<file path="src/rtl/swt16_hazard_ctrl_pkg.sv">
// Shared definitions for the swt16 pipeline sequencing controller:
// FSM state encoding, default register index width, bubble NOP encoding.
package swt16_pkg;

    typedef logic [1:0] state_t;

    localparam state_t INIT  = 2'd0;
    localparam state_t RUN   = 2'd1;
    localparam state_t STALL = 2'd2;
    localparam state_t FLUSH = 2'd3;

    localparam int REG_IDX_WIDTH_DEF = 4;

    // Instruction word injected into DC/EX when a bubble is requested.
    localparam logic [15:0] NOP_INSN = 16'h0000;

    function automatic logic [15:0] sat_inc16(input logic [15:0] v);
        return (v == 16'hFFFF) ? v : v + 16'd1;
    endfunction

endpackage

</file>
<file path="src/rtl/swt16_hazard_ctrl_if.sv">
// Decode/EX/writeback hazard bus between the pipeline and the controller.
// slave: controller side (takes in_*, drives out_*); master: pipeline side.
// Optional out_stall_cnt/out_flush_cnt exist with SWT16_HAZARD_PERF_EN.
interface swt16_hazard_ctrl_if
    import swt16_pkg::*;
#(
    parameter int REG_IDX_WIDTH = REG_IDX_WIDTH_DEF
);
    logic                     in_dc_valid;
    logic [REG_IDX_WIDTH-1:0] in_dc_src1_idx;
    logic                     in_dc_src1_rd;
    logic [REG_IDX_WIDTH-1:0] in_dc_src2_idx;
    logic                     in_dc_src2_rd;
    logic [REG_IDX_WIDTH-1:0] in_dc_dst_idx;
    logic                     in_dc_dst_wr;
    logic                     in_ex_set_pc;
    logic                     in_wb_valid;
    logic [REG_IDX_WIDTH-1:0] in_wb_dst_idx;
    logic                     out_stall_if;
    logic                     out_stall_dc;
    logic                     out_bubble_ex;
    logic                     out_flush;
    logic                     out_issue;
    logic                     out_busy;
    logic                     out_err;
`ifdef SWT16_HAZARD_PERF_EN
    logic [15:0]              out_stall_cnt;
    logic [15:0]              out_flush_cnt;
`endif

    modport slave (
        input  in_dc_valid, in_dc_src1_idx, in_dc_src1_rd,
        input  in_dc_src2_idx, in_dc_src2_rd,
        input  in_dc_dst_idx, in_dc_dst_wr,
        input  in_ex_set_pc, in_wb_valid, in_wb_dst_idx,
`ifdef SWT16_HAZARD_PERF_EN
        output out_stall_cnt, out_flush_cnt,
`endif
        output out_stall_if, out_stall_dc, out_bubble_ex,
        output out_flush, out_issue, out_busy, out_err
    );

    modport master (
        output in_dc_valid, in_dc_src1_idx, in_dc_src1_rd,
        output in_dc_src2_idx, in_dc_src2_rd,
        output in_dc_dst_idx, in_dc_dst_wr,
        output in_ex_set_pc, in_wb_valid, in_wb_dst_idx,
`ifdef SWT16_HAZARD_PERF_EN
        input  out_stall_cnt, out_flush_cnt,
`endif
        input  out_stall_if, out_stall_dc, out_bubble_ex,
        input  out_flush, out_issue, out_busy, out_err
    );

endinterface

</file>
<file path="src/rtl/swt16_hazard_ctrl_scoreboard.sv">
// Per-register pending-write counters with issue increment, writeback
// decrement, sticky underflow error and three pending lookups.
module swt16_scoreboard
    import swt16_pkg::*;
#(
    parameter int REG_IDX_WIDTH = REG_IDX_WIDTH_DEF,
    parameter int CNT_WIDTH     = 2
) (
    input  logic                     clock,
    input  logic                     reset,
    input  logic                     issue,
    input  logic                     dst_wr,
    input  logic [REG_IDX_WIDTH-1:0] dst_idx,
    input  logic                     wb_valid,
    input  logic [REG_IDX_WIDTH-1:0] wb_dst_idx,
    input  logic [REG_IDX_WIDTH-1:0] src1_idx,
    input  logic [REG_IDX_WIDTH-1:0] src2_idx,
    output logic                     src1_pend,
    output logic                     src2_pend,
    output logic                     dst_full,
    output logic                     busy,
    output logic                     err
);
    localparam int NREG = 1 << REG_IDX_WIDTH;
    localparam logic [CNT_WIDTH-1:0] CNT_MAX = '1;

    logic [CNT_WIDTH-1:0] cnt_q [NREG];
    logic [CNT_WIDTH-1:0] cnt_d [NREG];
    logic [NREG-1:0]      inc_v;
    logic [NREG-1:0]      dec_v;
    logic                 err_q;
    logic                 err_d;

    always_comb begin
        inc_v = '0;
        dec_v = '0;
        inc_v[dst_idx]    = issue & dst_wr;
        dec_v[wb_dst_idx] = wb_valid;
    end

    always_comb begin
        err_d = err_q;
        if (wb_valid && cnt_q[wb_dst_idx] == '0)
            err_d = 1'b1;
        for (int i = 0; i < NREG; i++) begin
            cnt_d[i] = cnt_q[i];
            if (inc_v[i] && !dec_v[i])
                cnt_d[i] = cnt_q[i] + 1'b1;
            else if (dec_v[i] && !inc_v[i] && cnt_q[i] != '0)
                cnt_d[i] = cnt_q[i] - 1'b1;
        end
    end

    always_ff @(posedge clock or negedge reset) begin
        if (!reset) begin
            err_q <= 1'b0;
            for (int i = 0; i < NREG; i++)
                cnt_q[i] <= '0;
        end else begin
            err_q <= err_d;
            for (int i = 0; i < NREG; i++)
                cnt_q[i] <= cnt_d[i];
        end
    end

    always_comb begin
        busy = 1'b0;
        for (int i = 0; i < NREG; i++)
            busy = busy | (cnt_q[i] != '0);
    end

    assign src1_pend = cnt_q[src1_idx] != '0;
    assign src2_pend = cnt_q[src2_idx] != '0;
    assign dst_full  = cnt_q[dst_idx] == CNT_MAX;
    assign err       = err_q;

endmodule

</file>
<file path="src/rtl/swt16_hazard_ctrl.sv">
// swt16 IF/DC/EX sequencing controller: RAW/structural stall, redirect
// flush sequence and post-reset fetch hold. Ports: clock, reset (async,
// active-low), bus (swt16_hazard_ctrl_if.slave). Optional perf counters
// out_stall_cnt/out_flush_cnt are enabled by SWT16_HAZARD_PERF_EN.
module swt16_hazard_ctrl
    import swt16_pkg::*;
#(
    parameter int REG_IDX_WIDTH = REG_IDX_WIDTH_DEF,
    parameter int CNT_WIDTH     = 2,
    parameter int FLUSH_CYCLES  = 2,
    parameter int INIT_CYCLES   = 1
) (
    input logic                clock,
    input logic                reset,
    swt16_hazard_ctrl_if.slave bus
);
    localparam int TMAX = (INIT_CYCLES > FLUSH_CYCLES) ? INIT_CYCLES : FLUSH_CYCLES;
    localparam int TW   = $clog2(TMAX + 1);
    localparam logic [TW-1:0] T_ONE   = TW'(1);
    localparam logic [TW-1:0] T_INIT  = TW'(INIT_CYCLES);
    localparam logic [TW-1:0] T_FLUSH = TW'(FLUSH_CYCLES - 1);

    state_t        state_q, state_d;
    logic [TW-1:0] tmr_q, tmr_d;
    logic          src1_pend, src2_pend, dst_full;
    logic          hazard, issue;

    assign hazard = bus.in_dc_valid &
                    ((bus.in_dc_src1_rd & src1_pend) |
                     (bus.in_dc_src2_rd & src2_pend) |
                     (bus.in_dc_dst_wr  & dst_full));

    assign issue = ((state_q == RUN) || (state_q == STALL)) &
                   bus.in_dc_valid & ~hazard & ~bus.in_ex_set_pc;

    swt16_scoreboard #(
        .REG_IDX_WIDTH (REG_IDX_WIDTH),
        .CNT_WIDTH     (CNT_WIDTH)
    ) u_sb (
        .clock      (clock),
        .reset      (reset),
        .issue      (issue),
        .dst_wr     (bus.in_dc_dst_wr),
        .dst_idx    (bus.in_dc_dst_idx),
        .wb_valid   (bus.in_wb_valid),
        .wb_dst_idx (bus.in_wb_dst_idx),
        .src1_idx   (bus.in_dc_src1_idx),
        .src2_idx   (bus.in_dc_src2_idx),
        .src1_pend  (src1_pend),
        .src2_pend  (src2_pend),
        .dst_full   (dst_full),
        .busy       (bus.out_busy),
        .err        (bus.out_err)
    );

    always_ff @(posedge clock or negedge reset) begin
        if (!reset) begin
            state_q <= INIT;
            tmr_q   <= T_INIT;
        end else begin
            state_q <= state_d;
            tmr_q   <= tmr_d;
        end
    end

    // The redirect cycle itself flushes, so FLUSH covers the remaining
    // FLUSH_CYCLES-1 cycles; with a single flush cycle FLUSH is skipped.
    always_comb begin
        state_d = state_q;
        tmr_d   = tmr_q;
        unique case (state_q)
            INIT: begin
                if (tmr_q <= T_ONE) state_d = RUN;
                else                tmr_d   = tmr_q - T_ONE;
            end
            RUN, STALL: begin
                if (bus.in_ex_set_pc) begin
                    state_d = (FLUSH_CYCLES > 1) ? FLUSH : RUN;
                    tmr_d   = T_FLUSH;
                end else begin
                    state_d = hazard ? STALL : RUN;
                end
            end
            FLUSH: begin
                if (bus.in_ex_set_pc) begin
                    state_d = (FLUSH_CYCLES > 1) ? FLUSH : RUN;
                    tmr_d   = T_FLUSH;
                end else if (tmr_q <= T_ONE) begin
                    state_d = RUN;
                    tmr_d   = '0;
                end else begin
                    tmr_d   = tmr_q - T_ONE;
                end
            end
            default: state_d = INIT;
        endcase
    end

    always_comb begin
        bus.out_stall_if  = 1'b0;
        bus.out_stall_dc  = 1'b0;
        bus.out_bubble_ex = 1'b0;
        bus.out_flush     = 1'b0;
        bus.out_issue     = issue;
        unique case (state_q)
            INIT: begin
                bus.out_stall_if  = 1'b1;
                bus.out_stall_dc  = 1'b1;
                bus.out_bubble_ex = 1'b1;
            end
            RUN, STALL: begin
                if (bus.in_ex_set_pc) begin
                    bus.out_flush     = 1'b1;
                    bus.out_bubble_ex = 1'b1;
                end else if (hazard) begin
                    bus.out_stall_if  = 1'b1;
                    bus.out_stall_dc  = 1'b1;
                    bus.out_bubble_ex = 1'b1;
                end
            end
            FLUSH: begin
                bus.out_flush     = 1'b1;
                bus.out_bubble_ex = 1'b1;
            end
            default: begin
                bus.out_stall_if  = 1'b1;
                bus.out_stall_dc  = 1'b1;
                bus.out_bubble_ex = 1'b1;
            end
        endcase
    end

`ifdef SWT16_HAZARD_PERF_EN
    logic [15:0] stall_cnt_q, stall_cnt_d;
    logic [15:0] flush_cnt_q, flush_cnt_d;

    always_comb begin
        stall_cnt_d = (state_q == STALL) ? sat_inc16(stall_cnt_q) : stall_cnt_q;
        flush_cnt_d = (state_q == FLUSH) ? sat_inc16(flush_cnt_q) : flush_cnt_q;
    end

    always_ff @(posedge clock or negedge reset) begin
        if (!reset) begin
            stall_cnt_q <= '0;
            flush_cnt_q <= '0;
        end else begin
            stall_cnt_q <= stall_cnt_d;
            flush_cnt_q <= flush_cnt_d;
        end
    end

    assign bus.out_stall_cnt = stall_cnt_q;
    assign bus.out_flush_cnt = flush_cnt_q;
`endif

endmodule

</file>
<file path="src/flat_wrapper.sv">
// flat-port wrapper written by rule: the top's interface ports become plain ports
module swt16_hazard_ctrl_flat import swt16_pkg::*;
#(
    parameter int REG_IDX_WIDTH = REG_IDX_WIDTH_DEF,
    parameter int CNT_WIDTH     = 2,
    parameter int FLUSH_CYCLES  = 2,
    parameter int INIT_CYCLES   = 1
)
  (clock, reset, bus_in_dc_valid, bus_in_dc_src1_idx, bus_in_dc_src1_rd, bus_in_dc_src2_idx, bus_in_dc_src2_rd, bus_in_dc_dst_idx, bus_in_dc_dst_wr, bus_in_ex_set_pc, bus_in_wb_valid, bus_in_wb_dst_idx, bus_out_stall_if, bus_out_stall_dc, bus_out_bubble_ex, bus_out_flush, bus_out_issue, bus_out_busy, bus_out_err);
  swt16_hazard_ctrl_if #(.REG_IDX_WIDTH(REG_IDX_WIDTH)) bus_i ();
  input logic clock;
  input logic reset;
  input wire logic [$bits(bus_i.in_dc_valid)-1:0] bus_in_dc_valid;
  input wire logic [$bits(bus_i.in_dc_src1_idx)-1:0] bus_in_dc_src1_idx;
  input wire logic [$bits(bus_i.in_dc_src1_rd)-1:0] bus_in_dc_src1_rd;
  input wire logic [$bits(bus_i.in_dc_src2_idx)-1:0] bus_in_dc_src2_idx;
  input wire logic [$bits(bus_i.in_dc_src2_rd)-1:0] bus_in_dc_src2_rd;
  input wire logic [$bits(bus_i.in_dc_dst_idx)-1:0] bus_in_dc_dst_idx;
  input wire logic [$bits(bus_i.in_dc_dst_wr)-1:0] bus_in_dc_dst_wr;
  input wire logic [$bits(bus_i.in_ex_set_pc)-1:0] bus_in_ex_set_pc;
  input wire logic [$bits(bus_i.in_wb_valid)-1:0] bus_in_wb_valid;
  input wire logic [$bits(bus_i.in_wb_dst_idx)-1:0] bus_in_wb_dst_idx;
  output wire logic [$bits(bus_i.out_stall_if)-1:0] bus_out_stall_if;
  output wire logic [$bits(bus_i.out_stall_dc)-1:0] bus_out_stall_dc;
  output wire logic [$bits(bus_i.out_bubble_ex)-1:0] bus_out_bubble_ex;
  output wire logic [$bits(bus_i.out_flush)-1:0] bus_out_flush;
  output wire logic [$bits(bus_i.out_issue)-1:0] bus_out_issue;
  output wire logic [$bits(bus_i.out_busy)-1:0] bus_out_busy;
  output wire logic [$bits(bus_i.out_err)-1:0] bus_out_err;
  assign bus_i.in_dc_valid = bus_in_dc_valid;
  assign bus_i.in_dc_src1_idx = bus_in_dc_src1_idx;
  assign bus_i.in_dc_src1_rd = bus_in_dc_src1_rd;
  assign bus_i.in_dc_src2_idx = bus_in_dc_src2_idx;
  assign bus_i.in_dc_src2_rd = bus_in_dc_src2_rd;
  assign bus_i.in_dc_dst_idx = bus_in_dc_dst_idx;
  assign bus_i.in_dc_dst_wr = bus_in_dc_dst_wr;
  assign bus_i.in_ex_set_pc = bus_in_ex_set_pc;
  assign bus_i.in_wb_valid = bus_in_wb_valid;
  assign bus_i.in_wb_dst_idx = bus_in_wb_dst_idx;
  assign bus_out_stall_if = bus_i.out_stall_if;
  assign bus_out_stall_dc = bus_i.out_stall_dc;
  assign bus_out_bubble_ex = bus_i.out_bubble_ex;
  assign bus_out_flush = bus_i.out_flush;
  assign bus_out_issue = bus_i.out_issue;
  assign bus_out_busy = bus_i.out_busy;
  assign bus_out_err = bus_i.out_err;
  swt16_hazard_ctrl #(.REG_IDX_WIDTH(REG_IDX_WIDTH), .CNT_WIDTH(CNT_WIDTH), .FLUSH_CYCLES(FLUSH_CYCLES), .INIT_CYCLES(INIT_CYCLES)) u_core (.clock(clock), .reset(reset), .bus(bus_i));
endmodule
</file>
<file path="config.mk">
export PLATFORM = asap7
export DESIGN_NAME = swt16_hazard_ctrl_flat
export DESIGN_NICKNAME = d
export VERILOG_FILES = /design/src/rtl/swt16_hazard_ctrl_pkg.sv /design/src/rtl/swt16_hazard_ctrl_if.sv /design/src/rtl/swt16_hazard_ctrl_scoreboard.sv /design/src/rtl/swt16_hazard_ctrl.sv /design/src/flat_wrapper.sv
export SDC_FILE = /design/constraint.sdc
export NUM_CORES = 1
export LEC_CHECK = 0
export BUFFER_PORTS_ARGS = -buffer_cell BUFx2_ASAP7_75t_R
export CORE_UTILIZATION = 60
export CORNER = WC
export CTS_CLUSTER_DIAMETER = 30
export DETAILED_ROUTE_END_ITERATION = 6
export GPL_ROUTABILITY_DRIVEN = 0
export PLACE_DENSITY = 0.81
export SLEW_MARGIN = 10
export SYNTH_ARGS = -nofsm -noshare
export SYNTH_HDL_FRONTEND = slang
export SYNTH_SLANG_ARGS = --single-unit
</file>
<file path="constraint.sdc">
# times in ps, capacitances in fF
create_clock -name clock -period 980 [get_ports clock]
set_clock_uncertainty 15 [all_clocks]
set_input_delay 49 -clock clock [delete_from_list [all_inputs] [get_ports clock]]
set_output_delay 49 -clock clock [all_outputs]
set_load 3 [all_outputs]
</file>
==> results of run 1 <==
==> cells in the final DEF, fill, tap and decap left out, types with 12 or more instances in the layout <==
| cell | instances |
|---|---|
| OAI21x1 | 21 |
| TIEHIx1 | 37 |
| NAND2x1 | 40 |
| AND2x2 | 31 |
| OR3x1 | 37 |
| DFFASRHQNx1 | 37 |
| AND3x1 | 32 |
| BUFx2 | 37 |
| INVx1 | 63 |
| OA21x2 | 18 |
| NOR2x1 | 28 |
| OA211x2 | 34 |
| AND4x1 | 12 |
| AO21x1 | 31 |
==> power groups by stage <==
stage               clock network, mW  logic, mW  registers, mW
floorplan                           0     0.0721         0.0549
global placement                    0     0.0713         0.0640
detailed placement                  0     0.0724         0.0643
CTS                            0.0247     0.0726         0.0633
global route                   0.0257     0.0767         0.0648
finish                         0.0244     0.0733         0.0638
==> what timing repair did <==
item                      in CTS  in global routing
hold buffers                   2                  0
hold endpoints to repair      11                  0
setup buffers                  0                  0
==> worst min-delay path, stage by stage <==
cell and delay (ps):
BUFx2 19, BUFx2 32, AO21x1 31, AOI211x1 14
==> kinds of logic (layout without fill, tap and decap cells) <==
| family | Yosys count | count (layout) | synth area share, % |
|---|---|---|---|
| other | 1 | 37 | 0.0780 |
| DFF | 37 | 37 | 25.0 |
| and+or+nand+nor | 212 | 212 | 34.6 |
| buffers and inverters | 90 | 105 | 9.46 |
| xor gates and xnor gates | 15 | 15 | 4.29 |
| adders and majority gates | 1 | 1 | 0.234 |
| AOI/OAI and AO/OA | 130 | 130 | 26.3 |
==> routing by layer <==
| layer | track usage (%) | part of all wire, % | vias to the layer above |
|---|---|---|---|
| M7 | 0 | 0 | - |
| M5 | 2.30 | 2.2 | 0 |
| M1 | - | - | 1786 |
| M6 | 0 | 0 | 0 |
| M3 | 25.0 | 52 | 350 |
| M2 | 25.3 | 33 | 2494 |
| M4 | 2.96 | 13 | 51 |
==> per-stage QoR <==
| step | total power [mW] | area, sq um | setup slack, ps | std cells | hold WS [ps] |
|---|---|---|---|---|---|
| after global placement | 0.135 | 59.5 | 212 | 597 | 81.9 |
| after CTS | 0.161 | 60.6 | 150 | 607 | 15.5 |
| final | 0.161 | 60.6 | 143 | 607 | 18.4 |
| after detailed placement | 0.137 | 59.5 | 202 | 597 | 84.1 |
| after floorplan | 0.127 | 57.7 | 320 | 522 | -8.84 |
| after global routing | 0.167 | 60.6 | 121 | 607 | 13.1 |
==> flip-flops by register name, summed over array words and instances, names as in the netlist <==
name	count
u_core.u_sb.cnt_q	32
u_core.state_q	2
u_core.tmr_q	2
u_core.u_sb.err	1
==> how the worst max path moves through the flow <==
stage	endpoint	start	slack (ps)	cells past startpoint
final	bus_out_stall_if	u_core.u_sb.cnt_q[4]	143	11
after global routing	bus_out_stall_if	u_core.u_sb.cnt_q[12]	121	11
after CTS	bus_out_stall_if	u_core.u_sb.cnt_q[28]	150	11
after detailed placement	u_core.u_sb.cnt_q[2]	bus_in_dc_dst_idx[1]	202	11
after global placement	u_core.u_sb.cnt_q[26]	bus_in_dc_dst_idx[1]	212	11
after floorplan	bus_out_stall_if	u_core.u_sb.cnt_q[12]	320	12
==> area by class of cell <==
class                      instances  area (sq um)
tie                               37          1.62
multi-input combinational        358          36.7
clock buffer                       8         0.919
tap                               70          2.04
inverter                          64          2.81
timing repair buffer              33          2.45
fill                             525          30.3
sequential                        37          14.0
==> results.toml, run 1 <==
[worst_setup_path]
crit_family = "simple AND/OR/NAND/NOR gates"
cp.arrival_ps = 773
cp_data_required_time_ps = 916
cp_slowest_cell = "DFFASRHQNx1"
rrSetupSlack_ps = 221
timing.rr.end = "u_core.u_sb.cnt_q[18]"
setup.worst_path.start_class = "flip-flop"
worstReg2RegStart = "u_core.u_sb.cnt_q[4]"
ff2ff_path_depth = 10
cp_cell_sequence = "INVx1 > OA211x2 > OR3x1 > AND4x1 > OA211x2 > OR3x1 > BUFx5 > AND3x1 > AO21x1 > OA21x2 > BUFx2"
cp_max_fo = 31
worst-setup-path-type = "flip-flop to output port"
crit_buf_inv = 3
cp-end-kind = "output port"
slowest_delay_ps = 143

[clock_network]
cts-root-buf = "BUFx2"
insertion_delay_ps = 80
cts.path.max_buffers = 2
cts_made_buffers = 5
cts_resized = 0
tritoncts = "built"
cts.clk_slew.worst_paths_ps = 52
clock-sinks = 37
cts_max_level = 2

[power]
clkPwrFrac_pct = 15.1
ir_worst_vdd_mv = 0.824
sw_frac_of_total_pct = 42.5
p_leak_nw = 629
pwr-share-comb_pct = 45.4
power-per-cell-area_nw_per_um2 = 2670
p_seq_share_pct = 39.5
internal-power_mw = 0.0922
p_switching_mw = 0.0686

[die]
dieWidth_um = 11.7
core_sq_um = 90.8
initial_core_util_pct = 61.7
num_rows = 35
dieArea_sq_um = 136
io_pins = 31
dieHeight_um = 11.7

[cells_and_area]
utilization_pct = 66.7
area_growth_pct = 8.01
drive_gt1_share_pct = 27.9
nets = 560
antenna_cells = 0

[synthesis]
synth-async-reset-ratio_pct = 100
synth.avg_cell_area_sq_um = 0.115
synth_ff_type = "DFFASRHQNx1"
synth_cell_types = 33
seq_area_frac_synth_pct = 25.0
ys_ff_latch = 37
postSynthCellCount = 486
synth_top_cell_by_area = "DFFASRHQNx1"
syn_area_sq_um = 56.1
yosys_warnings = 1
yosysMostFrequentCell = "INVx1"
synth_area_leaders = "DFFASRHQNx1, OA211x2, NAND2x1, OR3x1, AND3x1"
yosysTopAreaCellShare_pct = 25.0
synthTopCellsByCount = "INVx1, NAND2x1, DFFASRHQNx1, OR3x1, OA211x2"

[run_status]
outcome = "finished, final reports clean"

[detailed_routing]
avgRoutedWirePerCell_um = 2.08
drc = 0
routed_wl_um = 1270
m4WireLength_um = 166
dr.pass1.iters = 4
vias_per_cell = 7.71
m2Wirelength_um = 416
vias = 4681
drtIter0Drc = 112
antenna_left = 0
dr_wl_m3_um = 654

[timing]
timing.setup.tns_ps = 0
max_slew_margin_pct = 20.4
hold_violations = 0
finalSetupViolCount = 0
fmax_mhz = 1200
worst_pin_slew_ps = 255
period_share_pct = 85.4
min_period_ps = 837
rsz0062_at_grt = "false"
slew_violations = 0

[hold_path]
hold_class = "input port to flip-flop"
min_path_cells = 4
min_to = "u_core.tmr_q[1]"
hold_path_startpoint = "bus_in_ex_set_pc"

[global_route]
grt_max_degree = 38
grt_pass1_vias = 4314
grt_pass1_wl_um = 2040
grt_usage_pct = 11.5
overflow = 0

[place]
hpwl_um = 972
io_buffers = 30

[job]
max-cap-violations = 0
Power figures use the tool's default switching activity.
==> run 2, diff against run 1 <==
CORE_UTILIZATION = 55   (was 60)
PLACE_DENSITY = 0.76   (was 0.81)
==> results.toml, run 2 (synthesized netlist as in run 1, its figures left out) <==
[run_status]
outcome = "finished, final reports clean"

[timing]
min_period_ps = 780
worst_pin_slew_ps = 248
hold_violations = 0
rsz0062_at_grt = "false"
slew_violations = 0
period_share_pct = 79.6
timing.setup.tns_ps = 0
fmax_mhz = 1280
max_slew_margin_pct = 22.4
finalSetupViolCount = 0

[worst_setup_path]
cp_slowest_cell = "DFFASRHQNx1"
cp.arrival_ps = 817
slowest_delay_ps = 143
setup.worst_path.start_class = "flip-flop"
cp_data_required_time_ps = 1017
cp_cell_sequence = "INVx1 > OA211x2 > OR3x1 > AND4x1 > OA211x2 > OR3x1 > BUFx5 > OR5x1 > XOR2x2 > AO221x1"
crit_buf_inv = 2
crit_family = "simple AND/OR/NAND/NOR gates"
cp_max_fo = 29
worst-setup-path-type = "flip-flop to flip-flop"
cp-end-kind = "flip-flop"

[place]
io_buffers = 30
hpwl_um = 975

[detailed_routing]
vias = 4695
drtIter0Drc = 145
avgRoutedWirePerCell_um = 2.07
vias_per_cell = 7.67
antenna_left = 0
dr.pass1.iters = 6
drc = 0
routed_wl_um = 1270

[clock_network]
insertion_delay_ps = 80
cts_setup_buffers = 0
tritoncts = "built"
cts.path.max_buffers = 2
cts_max_level = 2
cts_made_buffers = 5
cts.clk_slew.worst_paths_ps = 48
clock-sinks = 37
cts-root-buf = "BUFx2"

[hold_path]
hold_class = "input port to async pin"

[cells_and_area]
area_growth_pct = 7.93
regMostFlops = "u_core.u_sb.cnt_q"
nets = 562
utilization_pct = 60.3
largest_reg_flops = 32
drive_gt1_share_pct = 28.1
largestRegisters = "u_core.u_sb.cnt_q: 32 flops, u_core.state_q: 2 flops, u_core.tmr_q: 2 flops"
mostFrequentLayoutCells = "INVx1, NAND2x1, BUFx2"
antenna_cells = 0
layout_commonest_cell = "INVx1"

[global_route]
grt_pass1_wl_um = 1990
overflow = 0
grt_usage_pct = 10.3
grt_pass1_vias = 4126
grt_max_degree = 37

[die]
dieWidth_um = 12.1
dieHeight_um = 12.1
io_pins = 31
dieArea_sq_um = 146
num_rows = 37
initial_core_util_pct = 55.9
core_sq_um = 100

[power]
ir_worst_vdd_mv = 0.899
power-per-cell-area_nw_per_um2 = 2560
p_leak_nw = 624

[job]
max-cap-violations = 0
[run 2: changes by cell type in the layout (fill, tap and decap cells not counted), sizes merged]
cell  change
BUF       +1
[run 2: path summary, 6_finish.rpt]
kind | startpoint | endpoint | slack, ps | depth (start not counted)
min reg2reg | u_core.u_sb.cnt_q[12] | u_core.u_sb.cnt_q[13] | 84 | 1
max reg2reg | u_core.u_sb.cnt_q[4] | u_core.u_sb.cnt_q[2] | 200 | 10
max in group asynchronous | reset | u_core.tmr_q[0] | 875 | 3
min in group clock | bus_in_ex_set_pc | u_core.tmr_q[1] | 21 | 4
max | u_core.u_sb.cnt_q[4] | u_core.u_sb.cnt_q[2] | 200 | 10
min | reset | u_core.u_sb.cnt_q[18] | 9 | 3
[run 2: metal layers]
layer,share of wire (%),global-route usage [%],wire [um]
M5,2.5,2.46,32
M2,37,24.5,466
M7,0,0,0
M6,0,0,0
M4,11,2.16,145
M3,49,21.1,624
[run 2: worst min-delay path, delay by kind of cell]
family | cells | cell delay [ps]
buffers and inverters | 3 | 106
[run 2: per-stage QoR]
step                      instance area, sq um  worst slack (ps)  power, mW  hold slack (ps)  std cells
after floorplan                           57.7               320      0.127            -8.84        522
after global placement                    59.7               196      0.135             70.8        602
after detailed placement                  59.7               186      0.137             71.2        602
after CTS                                 60.5               210      0.155             8.53        612
after global routing                      60.5               185      0.161             5.60        612
final                                     60.5               200      0.155             9.18        612
[run 2: what timing repair did]
item / in CTS / in global routing
gates resized for setup: 0 / 0
endpoints found under the hold margin: 24 / 0
hold buffers: 3 / 0
[run 2: area by class of cell]
class                   count  area (sq um)
inverters                  64          2.81
repair buffers             35          2.60
clock buffers               7         0.612
fillers                   587          39.8
multi-input cells         358          36.7
flip-flops and latches     37          14.0
tie cells                  37          1.62
well taps                  74          2.16
[run 2: power by group]
part / internal (mW) / total [mW] / switching (mW) / leakage [nW]
clock: 0.00753 / 0.0183 / 0.0108 / 8.96
sequential: 0.0438 / 0.0631 / 0.0192 / 90.5
combinational: 0.0357 / 0.0735 / 0.0373 / 525
total: 0.0871 / 0.155 / 0.0673 / 624
==> run 3, diff against run 2 <==
clock period = 730 ps   (was 980 ps; I/O delays follow)
==> results.toml, run 3 (synthesized netlist as in run 1, its figures left out) <==
[cells_and_area]
largestRegisters = "u_core.u_sb.cnt_q: 32 flops, u_core.state_q: 2 flops, u_core.tmr_q: 2 flops"
regMostFlops = "u_core.u_sb.cnt_q"
antenna_cells = 0
nFillCells = 562
nets = 605
area_growth_pct = 14.0
mostFrequentLayoutCells = "BUFx2, INVx1, NAND2x1"
drive_gt1_share_pct = 33.7
largest_reg_flops = 32
layout_commonest_cell = "BUFx2"

[worst_setup_path]
cp.arrival_ps = 658
slowest_delay_ps = 127
cp_max_fo = 6
worstReg2RegStart = "u_core.u_sb.cnt_q[8]"
setup.worst_path.start_class = "flip-flop"
timing.rr.end = "u_core.u_sb.cnt_q[22]"
worst-setup-path-type = "flip-flop to output port"
cp_cell_sequence = "NAND2x1 > OA211x2 > OA33x2 > OA211x2 > OR3x2 > BUFx6f > AND3x1 > AO21x1 > OA21x2 > BUFx2"
cp-end-kind = "output port"
cp_slowest_cell = "DFFASRHQNx1"
ff2ff_path_depth = 11
cp_data_required_time_ps = 679
crit_top_cell = "OA211x2"
rrSetupSlack_ps = 36

[power]
pwr-share-comb_pct = 54.9
p_seq_share_pct = 34.6
p_leak_nw = 683
power-per-cell-area_nw_per_um2 = 3470
clkPwrFrac_pct = 10.6
ir_worst_vdd_mv = 1.12
design_power_total_mw = 0.222
internal-power_mw = 0.126
p_switching_mw = 0.0952
sw_frac_of_total_pct = 42.9

[place]
hpwl_um = 1030
io_buffers = 30
pre_cts_slack_ps = 23.8

[run_status]
outcome = "finished, final reports clean"

[detailed_routing]
dr.pass1.iters = 4
routed_wl_um = 1350
m2Wirelength_um = 461
vias_per_cell = 7.54
top_layer = "M5"
m4WireLength_um = 160
dr_wl_m3_um = 702
antenna_left = 0
drc = 0
drtIter0Drc = 128
avgRoutedWirePerCell_um = 2.06
vias = 4946

[timing]
max_slew_margin_pct = 25.7
min_period_ps = 709
fmax_mhz = 1410
worst_pin_slew_ps = 238
hold_violations = 0
setup_ws_ps = 20.9
finalSetupViolCount = 0
holdWs_ps = 4.82
timing.setup.tns_ps = 0
period_share_pct = 97.1
slew_violations = 0
rsz0062_at_grt = "false"

[die]
num_rows = 37
dieHeight_um = 12.1
dieWidth_um = 12.1
initial_core_util_pct = 55.9
core_sq_um = 100
dieArea_sq_um = 146
io_pins = 31

[global_route]
grt_pass1_vias = 4395
overflow = 0
grt_usage_pct = 11.2
grt_pass1_wl_um = 2140
grt_max_degree = 27

[clock_network]
cts_made_buffers = 5
cts-root-buf = "BUFx2"
clock-sinks = 37
insertion_delay_ps = 81
cts.path.max_buffers = 2
tritoncts = "built"
cts.clk_slew.worst_paths_ps = 53
cts_max_level = 2

[job]
max-cap-violations = 0

[hold_path]
hold_class = "input port to flip-flop"
min_to = "u_core.tmr_q[1]"
min_path_cells = 4
hold_path_startpoint = "bus_in_ex_set_pc"
[run 3: changes by cell type in the layout (fill, tap and decap cells not counted), sizes merged]
| cell | change |
|---|---|
| BUF | +44 |
[run 3: worst max-delay path: cells and delay by family, from the launching register on]
family | cells | cell delay [ps]
and+or+nand+nor | 3 | 124
DFF | 1 | 127
AOI/OAI and AO/OA | 5 | 248
buffers and inverters | 2 | 74
[run 3: final cells by class]
cell class	instances	area [sq um]	share of cell area, %
clock buffer	8	0.583	0.912
inverter	64	2.81	4.40
multi-input combinational	358	36.7	57.4
sequential	37	14.0	21.9
tap	74	2.16	3.38
tie	37	1.62	2.53
timing repair buffer	78	6.01	9.40
[run 3: stage by stage]
step | std cells | cell area, sq um | utilization, %
floorplan | 522 | 57.7 | -
global placement | 620 | 61.2 | 61.0
detailed placement | 620 | 61.2 | 61.0
CTS | 654 | 63.8 | 63.6
global route | 656 | 63.9 | 63.7
finish | 656 | 63.9 | 63.7
[run 3: power by group through the flow]
stage	clock, mW	combinational [mW]	sequential, mW
final	0.0235	0.122	0.0767
after global routing	0.0255	0.127	0.0778
after CTS	0.0238	0.120	0.0764
after detailed placement	0	0.107	0.0819
after global placement	0	0.106	0.0814
after floorplan	0	0.0966	0.0737
[run 3: worst max path at each step]
stage,start,cells after the start,endpoint,slack [ps]
after CTS,u_core.u_sb.cnt_q[9],11,bus_out_stall_if,25
after floorplan,u_core.u_sb.cnt_q[12],12,bus_out_stall_if,82
after global routing,u_core.u_sb.cnt_q[8],11,bus_out_stall_if,0.1
after detailed placement,u_core.u_sb.cnt_q[0],11,bus_out_stall_if,24
after global placement,u_core.u_sb.cnt_q[0],11,bus_out_stall_dc,29
final,u_core.u_sb.cnt_q[11],10,bus_out_stall_if,21
[run 3: repair_timing]
item,in CTS,in global routing
hold buffers,4,0
hold endpoints to repair,21,0
pin swaps,1,0
setup endpoints to repair,3,2
gates resized for setup,1,0
setup buffers,22,2
[run 3: per-layer routing]
metal	track usage, %	up-vias
M7	0	-
M6	0	0
M5	2.15	0
M4	2.49	32
M3	24.1	382
M2	25.5	2656
M1	-	1876
